This design was run with modified .lib files in place of the original ASAP7 PDK's. Gate delays, capacitances and power were changed (see the excerpt below), so these are not the results of the original ASAP7. The PDK's .lef, .gds and wire RC files are unchanged.

## config.mk

```make
export PLATFORM = asap7
export DESIGN_NAME = keypad_scanner_flat
export DESIGN_NICKNAME = d
export VERILOG_FILES = /design/src/rtl/keypad_scanner_if.sv /design/src/rtl/keypad_scanner.sv /design/src/flat_wrapper.sv
export SDC_FILE = /design/constraint.sdc
export NUM_CORES = 1
export LEC_CHECK = 0
export BC_NLDM_LIB_FILES = /design/modified/asap7sc7p5t_AO_RVT_FF_nldm_211120.lib /design/modified/asap7sc7p5t_INVBUF_RVT_FF_nldm_220122.lib /design/modified/asap7sc7p5t_OA_RVT_FF_nldm_211120.lib /design/modified/asap7sc7p5t_SIMPLE_RVT_FF_nldm_211120.lib /design/modified/asap7sc7p5t_SEQ_RVT_FF_nldm_220123.lib
export BUFFER_PORTS_ARGS = -buffer_cell BUFx2_ASAP7_75t_R
export CAP_MARGIN = 10
export CORE_MARGIN = 1.5
export CORE_UTILIZATION = 60
export CORNER = BC
export DETAILED_ROUTE_END_ITERATION = 6
export MAX_ROUTING_LAYER = M5
export PLACE_DENSITY = 0.85
export SLEW_MARGIN = 20
export SYNTH_ARGS = -nofsm -noshare
export SYNTH_HDL_FRONTEND = slang
export SYNTH_SLANG_ARGS = --single-unit
```

## constraint.sdc

```tcl
# times in ps, capacitances in fF
create_clock -name clk -period 740 [get_ports clk]
set_clock_uncertainty 10 [all_clocks]
set_input_delay 37 -clock clk [delete_from_list [all_inputs] [get_ports clk]]
set_output_delay 37 -clock clk [all_outputs]
set_load 10 [all_outputs]
```

## src/rtl/keypad_scanner_if.sv

```systemverilog
// Signal bundle between the 4x4 keypad scanner and its surroundings.
// The matrix lines (row/col) and the decoded key outputs.
// master: the scanner, which drives the columns and the key outputs.
// slave:  the keypad/consumer side, which drives the rows and reads the rest.
interface keypad_scanner_if;
  logic [3:0] row;             // active-low rows, asynchronous to clk
  logic [3:0] col;             // active-low column drive, exactly one bit low
  logic       keypad_pressed;  // debounced "a key is down" level
  logic [3:0] key_code;        // {row_idx, col_idx} of the last accepted key
  logic       key_valid;       // one-cycle strobe per accepted press

  modport master (
    input  row,
    output col,
    output keypad_pressed,
    output key_code,
    output key_valid
  );

  modport slave (
    output row,
    input  col,
    input  keypad_pressed,
    input  key_code,
    input  key_valid
  );
endinterface

```

## src/rtl/keypad_scanner.sv

```systemverilog
// 4x4 matrix keypad scanner and debouncer.
// Walks a single low column across the matrix once per scan tick. When a
// synchronised row reads low, the column is frozen and that one row is
// debounced for press and then for release. Each accepted press produces a
// one-cycle key_valid strobe and a held key_code; keypad_pressed stays high
// from the accepted press until the accepted release.
module keypad_scanner #(
  parameter int SCAN_DIV    = 27000,  // clk cycles per scan tick
  parameter int DEBOUNCE_MS = 20      // ticks a level must hold; must be >= 2
) (
  input  logic             clk,
  input  logic             rst,
  keypad_scanner_if.master kp
);

  localparam int TICK_W = (SCAN_DIV > 1) ? $clog2(SCAN_DIV) : 1;
  localparam int DEB_W  = $clog2(DEBOUNCE_MS);

  localparam logic [TICK_W-1:0] TICK_LAST = TICK_W'(SCAN_DIV - 1);
  localparam logic [DEB_W-1:0]  DEB_LAST  = DEB_W'(DEBOUNCE_MS - 1);

  localparam logic [3:0] COL_FIRST = 4'b1110;
  localparam logic [3:0] ROWS_IDLE = 4'b1111;

  localparam logic [1:0] ST_SCAN     = 2'd0;
  localparam logic [1:0] ST_DEBOUNCE = 2'd1;
  localparam logic [1:0] ST_HOLD     = 2'd2;
  localparam logic [1:0] ST_RELEASE  = 2'd3;

  // Synchronised rows
  logic [3:0]        rs_meta;
  logic [3:0]        rs;

  // Scan timebase
  logic [TICK_W-1:0] tick_cnt;
  logic              tick;

  // Controller state and its next-state values
  logic [1:0]        state,   state_nxt;
  logic [DEB_W-1:0]  deb_cnt, deb_nxt;
  logic [3:0]        col_q,   col_nxt;
  logic [1:0]        row_idx, row_idx_nxt;
  logic [1:0]        col_idx, col_idx_nxt;
  logic [3:0]        code_q,  code_nxt;
  logic              valid_q, valid_nxt;
  logic              pressed_q, pressed_nxt;

  // The one row being debounced reads high (key up) this cycle
  logic              row_up;

  // Next column in the walk: 1110 -> 1101 -> 1011 -> 0111 -> 1110.
  function automatic logic [3:0] col_rotate(input logic [3:0] c);
    return {c[2:0], c[3]};
  endfunction

  // Index of the low bit of a one-hot-low column word.
  function automatic logic [1:0] col_index(input logic [3:0] c);
    logic [1:0] idx;
    case (c)
      4'b1110: idx = 2'd0;
      4'b1101: idx = 2'd1;
      4'b1011: idx = 2'd2;
      4'b0111: idx = 2'd3;
      default: idx = 2'd0;
    endcase
    return idx;
  endfunction

  // Lowest-numbered low row; row 0 has the highest priority.
  function automatic logic [1:0] low_row_index(input logic [3:0] r);
    logic [1:0] idx;
    if      (!r[0]) idx = 2'd0;
    else if (!r[1]) idx = 2'd1;
    else if (!r[2]) idx = 2'd2;
    else            idx = 2'd3;
    return idx;
  endfunction

  // Two-flop synchroniser for the asynchronous row inputs.
  always_ff @(posedge clk) begin
    // NOTE: reset is synchronous here, so it acts only on a clock edge and
    // every register, including the synchroniser, gets its value from that edge.
    if (rst) begin
      rs_meta <= ROWS_IDLE;
      rs      <= ROWS_IDLE;
    end else begin
      // NOTE: non-blocking, so rs takes the old rs_meta and the two stages stay
      // distinct; blocking assignments would collapse them into one flop.
      rs_meta <= kp.row;
      rs      <= rs_meta;
    end
  end

  // Free-running scan timebase: one tick every SCAN_DIV clocks.
  always_ff @(posedge clk) begin
    if (rst) begin
      tick_cnt <= '0;
    end else if (tick_cnt == TICK_LAST) begin
      tick_cnt <= '0;
    end else begin
      tick_cnt <= tick_cnt + TICK_W'(1);
    end
  end

  assign tick   = (tick_cnt == TICK_LAST);
  assign row_up = rs[row_idx];

  // Scan / debounce / hold / release decisions, taken only on tick cycles.
  always_comb begin
    // NOTE: every output gets a default before the case, so a path that does
    // not mention a signal holds its value and no latch is inferred.
    state_nxt   = state;
    deb_nxt     = deb_cnt;
    col_nxt     = col_q;
    row_idx_nxt = row_idx;
    col_idx_nxt = col_idx;
    code_nxt    = code_q;
    valid_nxt   = 1'b0;
    pressed_nxt = pressed_q;

    if (tick) begin
      case (state)
        ST_SCAN: begin
          if (rs != ROWS_IDLE) begin
            // Freeze the column and remember which key we are looking at.
            row_idx_nxt = low_row_index(rs);
            col_idx_nxt = col_index(col_q);
            state_nxt   = ST_DEBOUNCE;
            deb_nxt     = '0;
          end else begin
            col_nxt = col_rotate(col_q);
          end
        end

        ST_DEBOUNCE: begin
          if (!row_up) begin
            if (deb_cnt == DEB_LAST) begin
              // Press accepted: strobe, raise the level and publish the code.
              state_nxt   = ST_HOLD;
              deb_nxt     = '0;
              valid_nxt   = 1'b1;
              pressed_nxt = 1'b1;
              code_nxt    = {row_idx, col_idx};
            end else begin
              deb_nxt = deb_cnt + DEB_W'(1);
            end
          end else begin
            // Bounce: abandon silently and carry on walking the columns.
            state_nxt = ST_SCAN;
            deb_nxt   = '0;
            col_nxt   = col_rotate(col_q);
          end
        end

        ST_HOLD: begin
          // Only the accepted key's row matters; other rows are ignored.
          if (row_up) begin
            state_nxt = ST_RELEASE;
            deb_nxt   = '0;
          end
        end

        ST_RELEASE: begin
          if (row_up) begin
            if (deb_cnt == DEB_LAST) begin
              state_nxt   = ST_SCAN;
              deb_nxt     = '0;
              pressed_nxt = 1'b0;
              col_nxt     = col_rotate(col_q);
            end else begin
              deb_nxt = deb_cnt + DEB_W'(1);
            end
          end else begin
            // Release glitch: the key is still down, no new strobe.
            state_nxt = ST_HOLD;
            deb_nxt   = '0;
          end
        end

        default: begin
          state_nxt = ST_SCAN;
          deb_nxt   = '0;
          col_nxt   = COL_FIRST;
        end
      endcase
    end
  end

  // Controller registers and registered outputs.
  always_ff @(posedge clk) begin
    if (rst) begin
      state     <= ST_SCAN;
      deb_cnt   <= '0;
      col_q     <= COL_FIRST;
      row_idx   <= 2'd0;
      col_idx   <= 2'd0;
      code_q    <= 4'd0;
      valid_q   <= 1'b0;
      pressed_q <= 1'b0;
    end else begin
      state     <= state_nxt;
      deb_cnt   <= deb_nxt;
      col_q     <= col_nxt;
      row_idx   <= row_idx_nxt;
      col_idx   <= col_idx_nxt;
      code_q    <= code_nxt;
      valid_q   <= valid_nxt;
      pressed_q <= pressed_nxt;
    end
  end

  assign kp.col            = col_q;
  assign kp.key_code       = code_q;
  assign kp.key_valid      = valid_q;
  assign kp.keypad_pressed = pressed_q;

endmodule

```

## src/flat_wrapper.sv

```systemverilog
// flat-port wrapper written by rule: the top's interface ports become plain ports
module keypad_scanner_flat 
#(
  parameter int SCAN_DIV    = 27000,                             
  parameter int DEBOUNCE_MS = 20                                              
)
  (clk, rst, kp_row, kp_col, kp_keypad_pressed, kp_key_code, kp_key_valid);
  keypad_scanner_if kp_i ();
  input  logic clk;
  input  logic rst;
  input wire logic [$bits(kp_i.row)-1:0] kp_row;
  output wire logic [$bits(kp_i.col)-1:0] kp_col;
  output wire logic [$bits(kp_i.keypad_pressed)-1:0] kp_keypad_pressed;
  output wire logic [$bits(kp_i.key_code)-1:0] kp_key_code;
  output wire logic [$bits(kp_i.key_valid)-1:0] kp_key_valid;
  assign kp_i.row = kp_row;
  assign kp_col = kp_i.col;
  assign kp_keypad_pressed = kp_i.keypad_pressed;
  assign kp_key_code = kp_i.key_code;
  assign kp_key_valid = kp_i.key_valid;
  keypad_scanner #(.SCAN_DIV(SCAN_DIV), .DEBOUNCE_MS(DEBOUNCE_MS)) u_core (.clk(clk), .rst(rst), .kp(kp_i));
endmodule
```

## asap7_excerpts/config.mk

```make
# Some lines of asap7/config.mk
# The design's config.mk overrides what is set with ?=.
export DONT_USE_CELLS          = *x1p*_ASAP7* *xp*_ASAP7*
export DONT_USE_CELLS          += SDF* ICG*
export IO_PLACER_H             ?= M4
export IO_PLACER_V             ?= M5
export PLACE_DENSITY ?= 0.60
export MIN_ROUTING_LAYER       ?= M2
export MIN_CLK_ROUTING_LAYER   ?= M4
export MAX_ROUTING_LAYER       ?= M7
```

## asap7_excerpts/tech.lef

```lef
# Some lines of asap7/lef/asap7_tech_1x_201209.lef
LAYER M2
  TYPE ROUTING ;
  DIRECTION HORIZONTAL ;
  WIDTH 0.018 ;
  PITCH 0.045 0.036 ;
END M2
LAYER M3
  TYPE ROUTING ;
  DIRECTION VERTICAL ;
  PITCH 0.036 ;
  WIDTH 0.018 ;
END M3
LAYER M4
  TYPE ROUTING ;
  DIRECTION HORIZONTAL ;
  PITCH 0.048 ;
  WIDTH 0.024 ;
END M4
LAYER M5
  TYPE ROUTING ;
  DIRECTION VERTICAL ;
  PITCH 0.048 ;
  WIDTH 0.024 ;
END M5
LAYER M6
  TYPE ROUTING ;
  DIRECTION HORIZONTAL ;
  PITCH 0.064 ;
  WIDTH 0.032 ;
END M6
LAYER M7
  TYPE ROUTING ;
  DIRECTION VERTICAL ;
  PITCH 0.064 ;
  WIDTH 0.032 ;
  TYPE ROUTING ;
  DIRECTION VERTICAL ;
END M7
# Some lines of asap7/lef/asap7sc7p5t_28_R_1x_220121a.lef
SITE asap7sc7p5t
  CLASS CORE ;
  SIZE 0.054 BY 0.270 ;
END asap7sc7p5t
```

## asap7_excerpts/setRC.tcl

```tcl
# Some lines of asap7/setRC.tcl
# kohm/um and fF/um, for estimates until the routed wires are extracted.
set_layer_rc -layer M2 -resistance 4.62311E-02 -capacitance 1.84542E-01
set_layer_rc -layer M3 -resistance 3.63251E-02 -capacitance 1.53955E-01
set_layer_rc -layer M4 -resistance 2.03083E-02 -capacitance 1.89434E-01
set_layer_rc -layer M5 -resistance 1.93005E-02 -capacitance 1.71593E-01
set_layer_rc -layer M6 -resistance 1.18619E-02 -capacitance 1.76146E-01
set_layer_rc -layer M7 -resistance 1.25311E-02 -capacitance 1.47030E-01
set_wire_rc -signal -resistance 3.23151E-02 -capacitance 1.73323E-01
set_wire_rc -clock -resistance 5.13971E-02 -capacitance 1.44549E-01
```

## asap7_excerpts/modified/cells.lib

```liberty
/* modified .lib: these are not the original PDK's values */
/* An excerpt, not the whole library; the values are the modified ones that the flow read. It holds,
   for a selection of cell families, the type with the most total area after synthesis of the first
   run. Some cells of the worst setup path after synthesis of the first run are included. Delay
   tables are given for some arcs of that path, cut to the rows and columns near its slews and
   loads. Further tables are examples, with their first few index points only. Units and nominal
   conditions, the same in each file, are given once. Other cells, attributes and tables are
   omitted. */
/* /design/modified/asap7sc7p5t_AO_RVT_FF_nldm_211120.lib (modified) */
library (asap7sc7p5t_AO_RVT_FF_nldm_211120) {
  delay_model : table_lookup;
  capacitive_load_unit (1,ff);
  leakage_power_unit : "1pW";
  time_unit : "1ps";
  voltage_unit : "1V";
  input_threshold_pct_fall : 50;
  input_threshold_pct_rise : 50;
  nom_voltage : 0.77;
  output_threshold_pct_fall : 50;
  output_threshold_pct_rise : 50;
  slew_lower_threshold_pct_fall : 10;
  slew_lower_threshold_pct_rise : 10;
  slew_upper_threshold_pct_fall : 90;
  slew_upper_threshold_pct_rise : 90;
  lu_table_template (delay_template_7x7_x1) {
    variable_1 : input_net_transition;
    variable_2 : total_output_net_capacitance;
  }
  cell (AO21x1_ASAP7_75t_R) {
    area : 0.08748;
    leakage_power () {
      value : 59.0509;
    }
    pin (Y) {
      direction : output;
      function : "(A1 * A2) + (B)";
      max_capacitance : 46.08;
      timing () {
        related_pin : "A1";
        timing_sense : positive_unate;
        timing_type : combinational;
        cell_rise (delay_template_7x7_x1) {
          index_1 ("5, 10");
          index_2 ("0.72, 1.44");
          values ( \
            "16.4894, 19.5313", \
            "17.6635, 20.7104" \
          );
        }
      }
    }
    pin (A1) {
      direction : input;
      capacitance : 0.644808;
    }
    pin (A2) {
      direction : input;
      capacitance : 0.65954;
    }
    pin (B) {
      direction : input;
      capacitance : 0.659842;
    }
  }
}
/* /design/modified/asap7sc7p5t_INVBUF_RVT_FF_nldm_220122.lib (modified) */
library (asap7sc7p5t_INVBUF_RVT_FF_nldm_211120) {
  lu_table_template (delay_template_7x7_x1) {
    variable_1 : input_net_transition;
    variable_2 : total_output_net_capacitance;
  }
  cell (BUFx2_ASAP7_75t_R) {
    area : 0.0729;
    leakage_power () {
      value : 47.8382;
    }
    pin (Y) {
      direction : output;
      function : "A";
      max_capacitance : 92.16;
    }
    pin (A) {
      direction : input;
      capacitance : 0.565501;
    }
  }
  cell (BUFx3_ASAP7_75t_R) {
    area : 0.08748;
    pin (Y) {
      direction : output;
      function : "A";
      max_capacitance : 92.16;
      timing () {
        related_pin : "A";
        timing_sense : positive_unate;
        timing_type : combinational;
        cell_fall (delay_template_7x7_x1) {
          index_1 ("20, 40");
          index_2 ("5.76, 11.52");
          values ( \
            "33.2777, 40.8332", \
            "40.8649, 48.569" \
          );
        }
      }
    }
    pin (A) {
      direction : input;
      capacitance : 0.679643;
    }
  }
  cell (INVx1_ASAP7_75t_R) {
    area : 0.04374;
    leakage_power () {
      value : 20.8744;
    }
    pin (Y) {
      direction : output;
      function : "!A";
      max_capacitance : 46.08;
      timing () {
        related_pin : "A";
        timing_sense : negative_unate;
        timing_type : combinational;
        cell_rise (delay_template_7x7_x1) {
          index_1 ("5, 10, 20");
          index_2 ("0.72, 1.44");
          values ( \
            "5.86879, 8.10032", \
            "7.5389, 10.0005", \
            "9.90243, 13.1722" \
          );
        }
      }
    }
    pin (A) {
      direction : input;
      capacitance : 0.793111;
    }
  }
}
/* /design/modified/asap7sc7p5t_OA_RVT_FF_nldm_211120.lib (modified) */
library (asap7sc7p5t_OA_RVT_FF_nldm_211120) {
  lu_table_template (delay_template_7x7_x1) {
    variable_1 : input_net_transition;
    variable_2 : total_output_net_capacitance;
  }
  cell (OA211x2_ASAP7_75t_R) {
    area : 0.11664;
    leakage_power () {
      value : 69.2181;
    }
    pin (Y) {
      direction : output;
      function : "(A1 * B * C) + (A2 * B * C)";
      max_capacitance : 92.16;
      timing () {
        related_pin : "A1";
        timing_sense : positive_unate;
        timing_type : combinational;
        cell_rise (delay_template_7x7_x1) {
          index_1 ("5, 10");
          index_2 ("1.44, 2.88");
          values ( \
            "31.168, 35.812", \
            "33.4537, 37.9437" \
          );
        }
      }
    }
    pin (A1) {
      direction : input;
      capacitance : 0.622341;
    }
    pin (A2) {
      direction : input;
      capacitance : 0.655982;
    }
    pin (B) {
      direction : input;
      capacitance : 0.50257;
    }
    pin (C) {
      direction : input;
      capacitance : 0.51435;
    }
  }
}
/* /design/modified/asap7sc7p5t_SIMPLE_RVT_FF_nldm_211120.lib (modified) */
library (asap7sc7p5t_SIMPLE_RVT_FF_nldm_250407) {
  lu_table_template (delay_template_7x7) {
    variable_1 : input_net_transition;
    variable_2 : total_output_net_capacitance;
  }
  power_lut_template (power_template_7x7) {
    variable_1 : input_transition_time;
    variable_2 : total_output_net_capacitance;
  }
  cell (AND2x4_ASAP7_75t_R) {
    area : 0.1458;
    pin (Y) {
      direction : output;
      function : "(A * B)";
      max_capacitance : 184.32;
      timing () {
        related_pin : "B";
        timing_sense : positive_unate;
        timing_type : combinational;
        cell_rise (delay_template_7x7) {
          index_1 ("10, 20");
          index_2 ("2.88, 5.76");
          values ( \
            "27.6012, 32.0372", \
            "32.1904, 36.6525" \
          );
        }
      }
    }
    pin (A) {
      direction : input;
      capacitance : 1.62474;
    }
    pin (B) {
      direction : input;
      capacitance : 1.56571;
    }
  }
  cell (AND3x1_ASAP7_75t_R) {
    area : 0.08748;
    cell_leakage_power : 38.0446;
    leakage_power () {
      value : 38.0446;
    }
    pin (Y) {
      direction : output;
      function : "(A * B * C)";
      max_capacitance : 46.08;
    }
    pin (A) {
      direction : input;
      capacitance : 0.940784;
    }
    pin (B) {
      direction : input;
      capacitance : 0.881924;
    }
    pin (C) {
      direction : input;
      capacitance : 0.9294;
    }
  }
  cell (NAND2x1_ASAP7_75t_R) {
    area : 0.08748;
    cell_leakage_power : 34.3207;
    leakage_power () {
      value : 34.3207;
    }
    pin (Y) {
      direction : output;
      function : "(!A) + (!B)";
      max_capacitance : 46.08;
      timing () {
        related_pin : "A";
        timing_sense : negative_unate;
        timing_type : combinational;
        cell_rise (delay_template_7x7) {
          index_1 ("5, 10, 20");
          index_2 ("0.72, 1.44");
          values ( \
            "15.4323, 19.4168", \
            "18.694, 22.7023", \
            "24.4657, 29.2349" \
          );
        }
      }
      internal_power () {
        related_pin : "B";
        rise_power (power_template_7x7) {
          index_1 ("5, 10");
          index_2 ("0.72, 1.44");
          values ( \
            "0.168345, 0.184055", \
            "0.15354, 0.167171" \
          );
        }
      }
    }
    pin (A) {
      direction : input;
      capacitance : 1.39188;
    }
    pin (B) {
      direction : input;
      capacitance : 1.39391;
    }
  }
  cell (NOR2x1_ASAP7_75t_R) {
    area : 0.08748;
    cell_leakage_power : 27.065;
    leakage_power () {
      value : 27.065;
    }
    pin (Y) {
      direction : output;
      function : "(!A * !B)";
      max_capacitance : 46.08;
      timing () {
        related_pin : "A";
        timing_sense : negative_unate;
        timing_type : combinational;
        cell_rise (delay_template_7x7) {
          index_1 ("5, 10");
          index_2 ("0.72, 1.44");
          values ( \
            "9.40427, 12.0226", \
            "11.0935, 13.7954" \
          );
        }
      }
    }
    pin (A) {
      direction : input;
      capacitance : 1.5579;
    }
    pin (B) {
      direction : input;
      capacitance : 1.57899;
    }
  }
  cell (OR3x1_ASAP7_75t_R) {
    area : 0.08748;
    cell_leakage_power : 47.3244;
    leakage_power () {
      value : 47.3244;
    }
    pin (Y) {
      direction : output;
      function : "(A) + (B) + (C)";
      max_capacitance : 46.08;
      internal_power () {
        related_pin : "C";
        rise_power (power_template_7x7) {
          index_1 ("5, 10");
          index_2 ("0.72, 1.44");
          values ( \
            "0.212769, 0.219732", \
            "0.207472, 0.213009" \
          );
        }
      }
    }
    pin (A) {
      direction : input;
      capacitance : 0.725601;
    }
    pin (B) {
      direction : input;
      capacitance : 0.680638;
    }
    pin (C) {
      direction : input;
      capacitance : 0.717357;
    }
  }
  cell (OR3x2_ASAP7_75t_R) {
    area : 0.10206;
    pin (Y) {
      direction : output;
      function : "(A) + (B) + (C)";
      max_capacitance : 92.16;
      timing () {
        related_pin : "C";
        timing_sense : positive_unate;
        timing_type : combinational;
        cell_fall (delay_template_7x7) {
          index_1 ("20, 40");
          index_2 ("2.88, 5.76");
          values ( \
            "61.0727, 70.7046", \
            "67.2274, 76.9963" \
          );
        }
      }
    }
    pin (A) {
      direction : input;
      capacitance : 0.726574;
    }
    pin (B) {
      direction : input;
      capacitance : 0.680579;
    }
    pin (C) {
      direction : input;
      capacitance : 0.714183;
    }
  }
  cell (XOR2x2_ASAP7_75t_R) {
    area : 0.16038;
    cell_leakage_power : 96.2092;
    leakage_power () {
      value : 96.2092;
    }
    pin (Y) {
      direction : output;
      function : "(A * !B) + (!A * B)";
      max_capacitance : 92.16;
      timing () {
        related_pin : "B";
        timing_sense : non_unate;
        timing_type : combinational;
        cell_rise (delay_template_7x7) {
          index_1 ("10, 20, 40");
          index_2 ("1.44, 2.88, 5.76");
          values ( \
            "36.8185, 40.6258, 47.106", \
            "41.1108, 44.9148, 51.3983", \
            "47.5326, 51.3196, 57.7947" \
          );
        }
      }
    }
    pin (A) {
      direction : input;
      capacitance : 1.42403;
    }
    pin (B) {
      direction : input;
      capacitance : 1.54689;
    }
  }
}
/* /design/modified/asap7sc7p5t_SEQ_RVT_FF_nldm_220123.lib (modified) */
library (asap7sc7p5t_SEQ_RVT_FF_nldm_220123) {
  lu_table_template (delay_template_7x7) {
    variable_1 : input_net_transition;
    variable_2 : total_output_net_capacitance;
  }
  power_lut_template (passive_power_template_7x1) {
    variable_1 : input_transition_time;
  }
  cell (DFFHQNx1_ASAP7_75t_R) {
    area : 0.2916;
    leakage_power () {
      value : 96.4467;
    }
    pin (QN) {
      direction : output;
      function : "IQN";
      max_capacitance : 46.08;
      timing () {
        related_pin : "CLK";
        timing_sense : non_unate;
        timing_type : rising_edge;
        cell_fall (delay_template_7x7) {
          index_1 ("5, 10");
          index_2 ("2.88, 5.76");
          values ( \
            "84.7936, 102.868", \
            "87.9138, 105.986" \
          );
        }
      }
    }
    pin (CLK) {
      direction : input;
      capacitance : 0.600311;
      internal_power () {
        when : "(!D * !QN)";
        fall_power (passive_power_template_7x1) {
          index_1 ("5, 10");
          values ( \
            "0.788333, 0.78197" \
          );
        }
      }
    }
    pin (D) {
      direction : input;
      capacitance : 0.714552;
    }
    ff (IQN,IQNN) {
      clocked_on : "CLK";
      next_state : "!D";
    }
  }
}
```

The following results are with the modified .lib, not the original.
[Word-level counts from Yosys, hierarchy flattened]
Cells that the tools add are included.
Word-level totals
  input port bits: 6
  output and inout bits: 10
  flip-flop bits (word level): 44
Cells by class
  add/subtract/negate cells: 2
  order comparisons: 1
  eq/ne operators: 19
  mux-type cells: 30
  bitwise operators: 3
  reductions and logical operators: 11
Operators with widths (number)
  $mux W5: 5
  $pmux W5 S4: 1
  $mux W2: 8
  $mux W4: 4
  $add A15 B1 Y15 const B: 1
  $eq A15 B15 Y1 const B: 1
  $ne A2 B1 Y1 const B: 6
  $pmux W4 S3: 1
  $reduce_and A6 Y1: 2
  $eq A4 B4 Y1 const B: 2
  $pmux W2 S4: 1
  $mux W1: 7
  $pmux W2 S3: 1
  $reduce_and A3 Y1: 2
  $add A5 B1 Y5 const B: 1
  $eq A5 B5 Y1 const B: 1
  $reduce_and A5 Y1: 1
  $eq A2 B2 Y1 const B: 2
  $eq A4 B3 Y1 const B: 1
  $ne A2 B2 Y1 const B: 2
  $ne A4 B4 Y1 const B: 1
  $reduce_and A4 Y1: 1
  $reduce_or A4 Y1: 1
  $lt A2 B3 Y1 const B: 1
  10 further kinds: 12

[Longest topological paths before layout]
Gate-level depths: netlist of the first run.
  depth in word-level cells: 4
  gate-level depth with buffers: 8

[Worst setup path before layout of the first run]
OpenSTA, ideal clock, no wires.
  kind: register -> register
  start point: register u_core.tick_cnt[1]
  end point: register u_core.tick_cnt[14]
  data arrival time: 501.4 ps
  stages on the path, launching flop included: 8
  setup time: 31.0 ps
  slack: 197.6 ps
  clock period less this slack: 542.4 ps
  cells stage by stage: DFFHQNx1 OR4x1 BUFx3 OR4x2 OR4x2 OR3x2 XOR2x2 AND2x4
On the way
  cells in the longest elaborated chain, start to end: 2
  elaborated cells on any way between the ends: 3
  those cells by class: add/sub (1); eq/ne (1); reduce/logical (1)
Ends and longest elaborated chain
  start: declaration: RTL line keypad_scanner.sv:35  | logic [TICK_W-1:0] tick_cnt;
  start signal: assignment: RTL line keypad_scanner.sv:101  | tick_cnt <= tick_cnt + TICK_W'(1);
  branches (longest 2 deep; another with $add A15 B1 Y15)
Several ways; the timed one is not identified.
A chain may end at the register's enable or synchronous reset.

[Worst setup path after layout of the first run]
  start point: register u_core.tick_cnt[0]
  end point: register u_core.tick_cnt[14]
Same word-level chain as after synthesis.

[Use of the excerpt's cells after synthesis of the first run]
Instances and area
  DFFHQNx1: number 44, total area 12.830 µm²
  NAND2x1: number 26, total area 2.274 µm²
  OR3x1: number 18, total area 1.575 µm²
  AO21x1: number 17, total area 1.487 µm²
  OA211x2: number 11, total area 1.283 µm²
  AND3x1: number 14, total area 1.225 µm²
  INVx1: number 28, total area 1.225 µm²
  NOR2x1: number 13, total area 1.137 µm²
  BUFx2: number 14, total area 1.021 µm²
  XOR2x2: number 3, total area 0.481 µm²
  OR3x2: number 2, total area 0.204 µm²
  AND2x4: number 1, total area 0.146 µm²
  BUFx3: number 1, total area 0.087 µm²
  other types (14): number 56, total area 5.978 µm²
  total: number 248, total area 30.953 µm²

[Cell delays on the worst setup path before layout of the first run]
OpenSTA, ideal clock, no wires.
Start of the path
  kind: register -> register
  launch clock arrival: 0.0 ps
Arcs
  DFFHQNx1: pins CLK -> QN, transitions rise -> fall, input transition 0.0 ps, fanout 4, output load 4.48 fF, cell delay 91.7 ps, output arrival 91.7 ps
  OR4x1: pins B -> Y, transitions fall -> fall, input transition 65.7 ps, fanout 1, output load 0.68 fF, cell delay 70.2 ps, output arrival 161.9 ps
  BUFx3: pins A -> Y, transitions fall -> fall, input transition 22.1 ps, fanout 7, output load 6.41 fF, cell delay 34.9 ps, output arrival 196.8 ps
  OR4x2: pins D -> Y, transitions fall -> fall, input transition 22.2 ps, fanout 5, output load 4.31 fF, cell delay 81.7 ps, output arrival 278.5 ps
  OR4x2: pins D -> Y, transitions fall -> fall, input transition 42.1 ps, fanout 4, output load 3.61 fF, cell delay 84.3 ps, output arrival 362.8 ps
  OR3x2: pins C -> Y, transitions fall -> fall, input transition 38.6 ps, fanout 2, output load 2.93 fF, cell delay 67.0 ps, output arrival 429.8 ps
  XOR2x2: pins B -> Y, transitions fall -> rise, input transition 31.6 ps, fanout 1, output load 1.56 fF, cell delay 45.2 ps, output arrival 475.0 ps
  AND2x4: pins B -> Y, transitions rise -> rise, input transition 14.8 ps, fanout 1, output load 0.71 fF, cell delay 26.4 ps, output arrival 501.4 ps
End of the path
  data arrival time: 501.4 ps
  required time: 699.0 ps
  slack: 197.6 ps

The following results are with the modified .lib, not the original.
==> impl_results.md, run 1 <==
* Status: finished, final reports clean
* Slew at the pin with the worst max-slew slack at 165 ps
* Antenna cells at 0
* Port bufs at 15
* Setup WS post-layout at 152 ps
* Clock buffer count from CTS at 5
* Post-synth top cells: DFFHQNx1 (44), INVx1 (28), NAND2x1 (26)
* Mapped cell area at 31.0 µm²
* CTS sink cnt at 44
* Vias per Instance at 6.46
* Core Area at 50.0 µm²
* Post-DRT Antenna Nets at 0
* Filler instances at 279
* Vias at 2,035
* Die W at 10.2 µm
* Top cell type's share of synthesized area at 0.415
* Worst Path Required at 781 ps
* Pwr Density at 4680 nW/µm²
* Fin. Hold Viols at 0
* Violation count after the first detailed-route iteration at 27
* CTS tree: done
* Design area at 33.6 µm²
* Register area share after synthesis at 0.415
* Fin cells at 315
* Total grt overflow at 0
* Drt first pass iters at 4
* Pre-CTS setup slack at 160 ps
* Area after DPL at 32.3 µm²
* Main area contributors after synthesis: DFFHQNx1 (41%), NAND2x1 (7.3%), OR3x1 (5.1%)
* Post-Syn Nets at 254
* Multi-input logic area at 15.6 µm²
* Final TNS setup at 0 ps
* Prevailing post-synth register cell: DFFHQNx1
* Layout Nets at 268
* Yosys cell types at 27
* GRT Total Usage at 0.0733
* Die height at 10.2 µm
* Starting Density at 0.619
* Synth-to-layout area growth at 8.57%
* #FFs+latches synth at 44
* Leak pwr at 12.9 nW
* Largest area contributor in the netlist: DFFHQNx1
* Register Area at 12.8 µm²
* Post-Syn Instances at 248
* First-pass GRT wire length at 766 µm
* VDD IR-drop max at 0.00117 V
* WL final at 445 µm
* Crit path DAT at 629 ps
* Yosys warning count at 1
* Setup crit start kind: register
* FMAX at 1.70 GHz
* Count leader, synth: DFFHQNx1
* Final Setup Violations at 0
* CP Max Fanout at 7
* Headroom to the max-slew limit at 0.486
* GPL Wtd Cong at 0.548
* Async set or reset register ratio after synthesis at 0
* WS Path Type: register to register
* Final hold slack at 14.1 ps
* Drt wl/cell at 1.41 µm
* Number of max-cap violations at 0
* Final Core Density at 0.672
* Overall power at 157 µW
* # H-tree levels at 2
* Class of the worst hold path: primary input to register
* CTS max path bufs at 2
* Final Critical Period at 588 ps
* Clk slew on worst S/H paths at 48 ps
* CTS root buffer: BUFx2
* Fin crit share at 0.795
* Share of cells above drive strength 1 at 0.281
* # DRC at 0
* Unrepaired setup endpoints after global routing: no
* DIE AREA at 104 µm²
* Worst-Skew Late Latency at 66 ps
* Pin count of the biggest net entering global routing at 30
* Max Slew Vio Count at 0
* Vias in the first global route at 1,861
* Final HPWL DP at 332 µm
* Setup crit end kind: register
* Rows at 26
* Mapped Avg Cell Area at 0.125 µm²
* Number of cells after detailed placement at 299
* Ports at 16
-- cell families (layout without fill, tap and decap cells) --
logic type | Yosys count | after routing | synth area share
buf+inv | 44 | 59 | 0.0801
xor+xnor | 5 | 5 | 0.0259
simple gates | 113 | 113 | 0.336
compound gates | 42 | 42 | 0.143
flops | 44 | 44 | 0.415
-- layout by cell type (no fill, tap or decap), types with 3 or more instances in the layout --
cell       n
AND2x2     6
AND3x1    14
AND4x1     4
AND5x1     3
AO21x1    17
AOI21x1    5
BUFx2     28
DFFHQNx1  44
INVx1     28
NAND2x1   26
NOR2x1    13
OA211x2   11
OAI21x1    6
OR2x2     14
OR3x1     18
OR4x1      7
XOR2x2     3
-- registers in the layout, summed over array words and instances, names as in the netlist, 4 cells and up --
name,flops
u_core.tick_cnt,15
u_core.deb_cnt,5
u_core.kp.col,4
u_core.kp.key_code,4
u_core.rs,4
u_core.rs_meta,4
-- critical path: stages (launching register included) --
cell and delay (ps):
DFFHQNx1 120, OR4x1 116, OR4x2 99, OR4x2 87
OR3x2 68, XOR2x2 45, AND2x4 27
-- area by class of cell --
class                      count  area share
clock buffer                   8      0.0213
inverter                      28      0.0364
tap                           52      0.0451
timing repair buffer          23      0.0499
multi-input combinational    160       0.466
sequential                    44       0.382
-- where the power goes --
group          switching, mW  internal, mW
registers            0.00140        0.0979
logic                0.00518       0.00324
clock network         0.0301        0.0196
total                 0.0366         0.121
-- path summary, 6_finish.rpt --
path | from | end | slack (ps) | cells past startpoint
worst max-delay path | u_core.tick_cnt[0]$_SDFF_PP0_ | u_core.tick_cnt[14]$_SDFF_PP0_ | 152 | 6
worst min-delay path | rst | u_core.row_idx[1]$_SDFFE_PP0P_ | 14 | 2
worst max register to register | u_core.tick_cnt[0]$_SDFF_PP0_ | u_core.tick_cnt[14]$_SDFF_PP0_ | 152 | 6
worst min register to register | u_core.rs_meta[3]$_SDFF_PP1_ | u_core.rs[3]$_SDFF_PP1_ | 65 | 1
-- per-layer routing --
layer | up-vias | GRT usage | wire length (µm)
M7 | - | - | 0
M6 | 0 | - | 0
M5 | 0 | 0.0145 | 10
M4 | 13 | 0.0156 | 27
M3 | 94 | 0.105 | 208
M2 | 1071 | 0.139 | 200
M1 | 857 | - | -
-- repair_timing --
item	4_1_cts	5_1_grt
resized for setup	0	0
endpoints found under the setup margin	0	0
hold buffers	8	0
setup buffers	0	0
hold endpoints to repair	4	0
No activity file was read; power rests on OpenSTA's default activity.
==> run 2, diff against run 1 <==
==> constraint.sdc (replaced) <==
# times in ps, capacitances in fF
create_clock -name clk -period 553 [get_ports clk]
set_clock_uncertainty 10 [all_clocks]
set_input_delay 27.65 -clock clk [delete_from_list [all_inputs] [get_ports clk]]
set_output_delay 27.65 -clock clk [all_outputs]
set_load 10 [all_outputs]
The following results are with the modified .lib, not the original.
==> impl_results.md, run 2 (synthesis gave the netlist of run 1 again) <==
* Drt first pass iters at 4 (unchanged)
* Vias in the first global route at 1,866 (+0.27%)
* First-pass GRT wire length at 765 µm (-0.13%)
* Layout Nets at 277 (+3.4%)
* # H-tree levels at 2 (unchanged)
* Hold depth at 2 (unchanged)
* FMAX at 1.90 GHz (+12%)
* Clk slew on worst S/H paths at 47 ps (about the same)
* Share of cells above drive strength 1 at 0.303 (+0.0212)
* Final Critical Period at 527 ps (-61.3 ps)
* Pin count of the biggest net entering global routing at 30 (unchanged)
* Die W at 10.2 µm (unchanged)
* Fin crit share at 0.953 (+0.158)
* FF-to-FF Start: u_core.tick_cnt[0]$_SDFF_PP0_
* Final TNS setup at 0 ps (unchanged)
* Slowest cell on crit path: DFFHQNx1
* CTS tree: done
* Final Setup Violations at 0 (unchanged)
* Worst-Skew Late Latency at 66 ps (about the same)
* Fin. Hold Viols at 0 (unchanged)
* DIE AREA at 104 µm² (unchanged)
* Sw Share at 0.244 (+0.0111)
* Core Area at 50.0 µm² (unchanged)
* VDD IR-drop max at 0.00132 V (+13%)
* Setup crit start kind: register
* Worst Path Required at 590 ps (-191 ps)
* Crit path largest cell delay at 119 ps (about the same)
* Filler instances at 261 (-6.5%)
* Crit path DAT at 564 ps (-65 ps)
* Max reg flops at 15 (unchanged)
* Register Area at 12.8 µm² (unchanged)
* Port bufs at 15 (unchanged)
* Post-CTS Setup Inserts at 0 (unchanged)
* Starting Density at 0.619 (unchanged)
* CTS sink cnt at 44 (unchanged)
* Number of cells after detailed placement at 308 (+3.0%)
* CP Max Fanout at 5 (-2)
* Comb pwr share at 0.057 (+0.003)
* Total grt overflow at 0 (unchanged)
* Ports at 16 (unchanged)
* CTS root buffer: BUFx2
* Vias at 2,048 (+0.64%)
* Critical path startpoint: u_core.tick_cnt[0]$_SDFF_PP0_
* Pwr Density at 5890 nW/µm² (+26%)
* # DRC at 0 (unchanged)
* Final HPWL DP at 342 µm (+3.0%)
* Worst R2R Path Depth at 6 (unchanged)
* Internal power at 152 µW (+26%)
* Commonest non-fill, non-tap cells in the layout: DFFHQNx1 (44), INVx1 (28), BUFx2 (28)
* CP cell instances: OR4x1 > OR4x2 > OR4x2 > OR3x2 > XOR2x2 > AND2x4
* Post-DRT Antenna Nets at 0 (unchanged)
* Hold_sp: rst
* Worst r2r dst: u_core.tick_cnt[14]$_SDFF_PP0_
* Violation count after the first detailed-route iteration at 50 (+85%)
* Vias per Instance at 6.34 (-1.9%)
* Commonest non-fill, non-tap cell in the layout: DFFHQNx1
* Leak pwr at 13.5 nW (+4.9%)
* Biggest register: u_core.tick_cnt
* Clock buffer count from CTS at 5 (unchanged)
* Final hold slack at 4.17 ps (-9.89 ps)
* Synth-to-layout area growth at 10.5%
* Clock share of power at 0.282 (-0.033)
* R2r setup slk at 26 ps (-126 ps)
* Hold EP: u_core.row_idx[1]$_SDFFE_PP0P_
* Multi-input logic area at 15.6 µm² (unchanged)
* Class of the worst hold path: primary input to register
* Headroom to the max-slew limit at 0.502 (+0.0161)
* Overall power at 201 µW (+28%)
* Max Slew Vio Count at 0 (unchanged)
* Switching pwr at 49.1 µW (+34%)
* CTS max path bufs at 2 (unchanged)
* Number of max-cap violations at 0 (unchanged)
* Top flop regs: u_core.tick_cnt (15), u_core.deb_cnt (5)
* Status: finished, final reports clean
* GRT Total Usage at 0.0739 (+0.000620)
* Rows at 26 (unchanged)
* Fin cells at 323 (+2.5%)
* Antenna cells at 0 (unchanged)
* Slew at the pin with the worst max-slew slack at 159 ps (-5.15 ps)
* GPL Wtd Cong at 0.534 (-2.5%)
* WS Path Type: register to register
* Part of the power in registers at 0.660 (+0.029)
* Setup crit end kind: register
* Die height at 10.2 µm (unchanged)
* Unrepaired setup endpoints after global routing: no
* WL final at 451 µm (+1.3%)
* Drt wl/cell at 1.40 µm (-1.2%)
* CP most frequent cell: OR4x2
==> run 2: cell types whose count changed in the layout (fill, tap and decap cells not counted), sizes merged <==
cell,before,now
BUF,31,38
INV,28,29
==> run 2: power groups by stage <==
stage	registers, mW	clock network (mW)	logic [mW]
3_5_place_dp	0.137	0	0.0104
4_1_cts	0.133	0.0571	0.0115
6_report	0.133	0.0569	0.0115
5_1_grt	0.133	0.0607	0.0121
2_1_floorplan	0.137	0	0.00991
3_3_place_gp	0.137	0	0.0103
==> run 2: how the worst max path moves through the flow <==
stage               depth (start not counted)                              to
floorplan                                   7  u_core.tick_cnt[14]$_SDFF_PP0_
global placement                            6  u_core.tick_cnt[14]$_SDFF_PP0_
detailed placement                          6  u_core.tick_cnt[14]$_SDFF_PP0_
CTS                                         6  u_core.tick_cnt[14]$_SDFF_PP0_
global route                                6  u_core.tick_cnt[14]$_SDFF_PP0_
finish                                      6  u_core.tick_cnt[14]$_SDFF_PP0_
==> run 2: routing by layer <==
metal / vias up / wire [µm] / global-route usage
M7: - / 0 / -
M6: 0 / 0 / -
M5: 0 / 10 / 0.0158
M4: 12 / 33 / 0.0188
M3: 94 / 217 / 0.111
M2: 1068 / 190 / 0.130
M1: 874 / - / -
==> run 2: area by class of cell <==
| cell class | count | share of cell area |
|---|---|---|
| clock buffers | 6 | 0.0136 |
| clock inverters | 1 | 0.00171 |
| inverters | 28 | 0.0358 |
| multi-input cells | 160 | 0.457 |
| flip-flops and latches | 44 | 0.375 |
| well taps | 52 | 0.0443 |
| repair buffers | 32 | 0.0720 |
==> run 2: repair_timing <==
item | in CTS | in global routing
endpoints found under the hold margin | 4 | 0
resized for setup | 0 | 0
hold buffers | 8 | 0
==> run 2: worst max-delay path: cells and delay by family, from the launching register on <==
kind | cells | cell delay [ps]
DFF | 1 | 119
xor gates and xnor gates | 1 | 45
and+or+nand+nor | 5 | 334
==> run 2: through the flow <==
stage | worst slack, ps | utilization | cell area, µm²
3_5_place_dp | 34.5 | 0.661 | 33.1
3_3_place_gp | 40.3 | 0.661 | 33.1
2_1_floorplan | 10.6 | - | 31.0
6_report | 26.2 | 0.684 | 34.2
5_1_grt | 16.7 | 0.684 | 34.2
4_1_cts | 26.1 | 0.684 | 34.2
==> run 3, diff against run 2 <==
==> constraint.sdc (replaced) <==
# times in ps, capacitances in fF
create_clock -name clk -period 490 [get_ports clk]
set_clock_uncertainty 10 [all_clocks]
set_input_delay 24.5 -clock clk [delete_from_list [all_inputs] [get_ports clk]]
set_output_delay 24.5 -clock clk [all_outputs]
set_load 10 [all_outputs]
The following results are with the modified .lib, not the original.
==> impl_results.md, run 3 (synthesis gave the netlist of run 1 again) <==
* Slew at the pin with the worst max-slew slack at 167 ps (+7.26 ps)
* Number of cells after detailed placement at 315 (+2.3%)
* GPL Wtd Cong at 0.555 (+3.8%)
* Design area at 35.3 µm² (+3.1%)
* Pin count of the biggest net entering global routing at 30 (unchanged)
* Area after DPL at 33.7 µm² (+1.9%)
* Die height at 10.2 µm (unchanged)
* M3 wire length at 237 µm (+9.2%)
* Fin. Hold Viols at 0 (unchanged)
* Drt wl/cell at 1.41 µm (+1.2%)
* Leak pwr at 14.3 nW (+5.8%)
* Ports at 16 (unchanged)
* Headroom to the max-slew limit at 0.479 (-0.0227)
* CTS tree: done
* Crit path DAT at 517 ps (-47 ps)
* Post-DRT Antenna Nets at 0 (unchanged)
* WL final at 472 µm (+4.7%)
* Drt first pass iters at 2 (-2)
* Max Slew Vio Count at 0 (unchanged)
* Resize count post-CTS at 0 (unchanged)
* Biggest register: u_core.tick_cnt
* Setup WS post-layout at 10.0 ps (-16.2 ps)
* Number of max-cap violations at 0 (unchanged)
* WS Path Type: register to register
* Worst Path Required at 527 ps (-64 ps)
* Antenna cells at 0 (unchanged)
* Final Setup Violations at 0 (unchanged)
* CP Max Fanout at 3 (-2)
* Status: finished, final reports clean
* Final hold slack at 6.82 ps (+2.65 ps)
* GRT Total Usage at 0.0781 (+0.00424)
* Vias in the first global route at 1,962 (+5.1%)
* Starting Density at 0.619 (unchanged)
* Final HPWL DP at 349 µm (+2.1%)
* CTS sink cnt at 44 (unchanged)
* Setup crit end kind: register
* Final Critical Period at 480 ps (-46.8 ps)
* Layout Nets at 287 (+3.6%)
* Wire length on M2 at 197 µm (+3.7%)
* VDD IR-drop max at 0.00176 V (+33%)
* Commonest non-fill, non-tap cell in the layout: DFFHQNx1
* Port bufs at 15 (unchanged)
* Clk slew on worst S/H paths at 46 ps (about the same)
* CTS root buffer: BUFx2
* Total grt overflow at 0 (unchanged)
* Die W at 10.2 µm (unchanged)
* Pre-CTS setup slack at 20.0 ps (-14.5 ps)
* Synth-to-layout area growth at 13.9%
* Setup crit start kind: register
* Core Area at 50.0 µm² (unchanged)
* Worst-Skew Late Latency at 66 ps (about the same)
* Vias per Instance at 6.33 (-0.13%)
* Clock buffer count from CTS at 5 (unchanged)
* Final Core Density at 0.705 (+0.0210)
* CTS max path bufs at 2 (unchanged)
* Pwr Density at 6800 nW/µm² (+16%)
* FMAX at 2.08 GHz (+9.7%)
* DIE AREA at 104 µm² (unchanged)
* Class of the worst hold path: primary input to register
* Fin crit share at 0.980 (+0.0271)
* Vias at 2,115 (+3.3%)
* M4 WL post-DR at 29 µm (-12%)
* Fin cells at 334 (+3.4%)
* Commonest non-fill, non-tap cells in the layout: DFFHQNx1 (44), BUFx2 (29), INVx1 (28)
* Max reg flops at 15 (unchanged)
* Top flop regs: u_core.tick_cnt (15), u_core.deb_cnt (5)
* Unrepaired setup endpoints after global routing: no
* Share of cells above drive strength 1 at 0.330 (+0.0272)
* First-pass GRT wire length at 801 µm (+4.7%)
* # H-tree levels at 2 (unchanged)
* Violation count after the first detailed-route iteration at 31 (-38%)
* # DRC at 0 (unchanged)
* Rows at 26 (unchanged)
-- run 3: routing by layer --
layer  GRT usage  vias to the layer above  share of wire
M1             -                      895              -
M2         0.128                     1128           0.42
M3         0.126                       78           0.50
M4        0.0212                       14          0.061
M5        0.0154                        0          0.015
M6             -                        0              0
M7             -                        -              0
-- run 3: path summary, 6_finish.rpt --
check / startpoint / end / slack, ps / cells after the start
setup / recovery: u_core.tick_cnt[2]$_SDFF_PP0_ / u_core.tick_cnt[14]$_SDFF_PP0_ / 10 / 6
setup reg to reg: u_core.tick_cnt[2]$_SDFF_PP0_ / u_core.tick_cnt[14]$_SDFF_PP0_ / 10 / 6
hold / removal: kp_row[2] / u_core.rs_meta[2]$_SDFF_PP1_ / 7 / 4
hold reg to reg: u_core.rs_meta[0]$_SDFF_PP1_ / u_core.rs[0]$_SDFF_PP1_ / 65 / 1
-- run 3: where the power goes --
| part | switching (mW) | internal [mW] | leakage, nW |
|---|---|---|---|
| logic | 0.00906 | 0.00620 | 9.62 |
| registers | 0.00133 | 0.148 | 4.41 |
| clock network | 0.0456 | 0.0295 | 0.275 |
| total | 0.0560 | 0.184 | 14.3 |
-- run 3: critical path, stage by stage, from the launching register on --
cell and delay (ps):
DFFHQNx1 98, OR4x1 71, OR4x2 74, OR4x2 72, OR3x2 63, XOR2x2 45
AND2x4 27
-- run 3: through the flow --
step	TNS, ps	total power, mW
2_1_floorplan	-75.4	0.166
3_3_place_gp	0	0.167
3_5_place_dp	0	0.167
4_1_cts	0	0.240
5_1_grt	0	0.246
6_report	0	0.240
-- run 3: final cells by class --
class / instances / area, µm²
multi-input combinational: 160 / 15.6
fill: 263 / 14.8
sequential: 44 / 12.8
timing repair buffer: 42 / 3.32
tap: 52 / 1.52
inverter: 28 / 1.22
clock buffer: 8 / 0.714
-- run 3: what timing repair did --
| action | 4_1_cts | 5_1_grt |
|---|---|---|
| setup buffers | 0 | 2 |
| endpoints found under the hold margin | 7 | 0 |
| hold buffers | 9 | 0 |
| endpoints found under the setup margin | 0 | 1 |
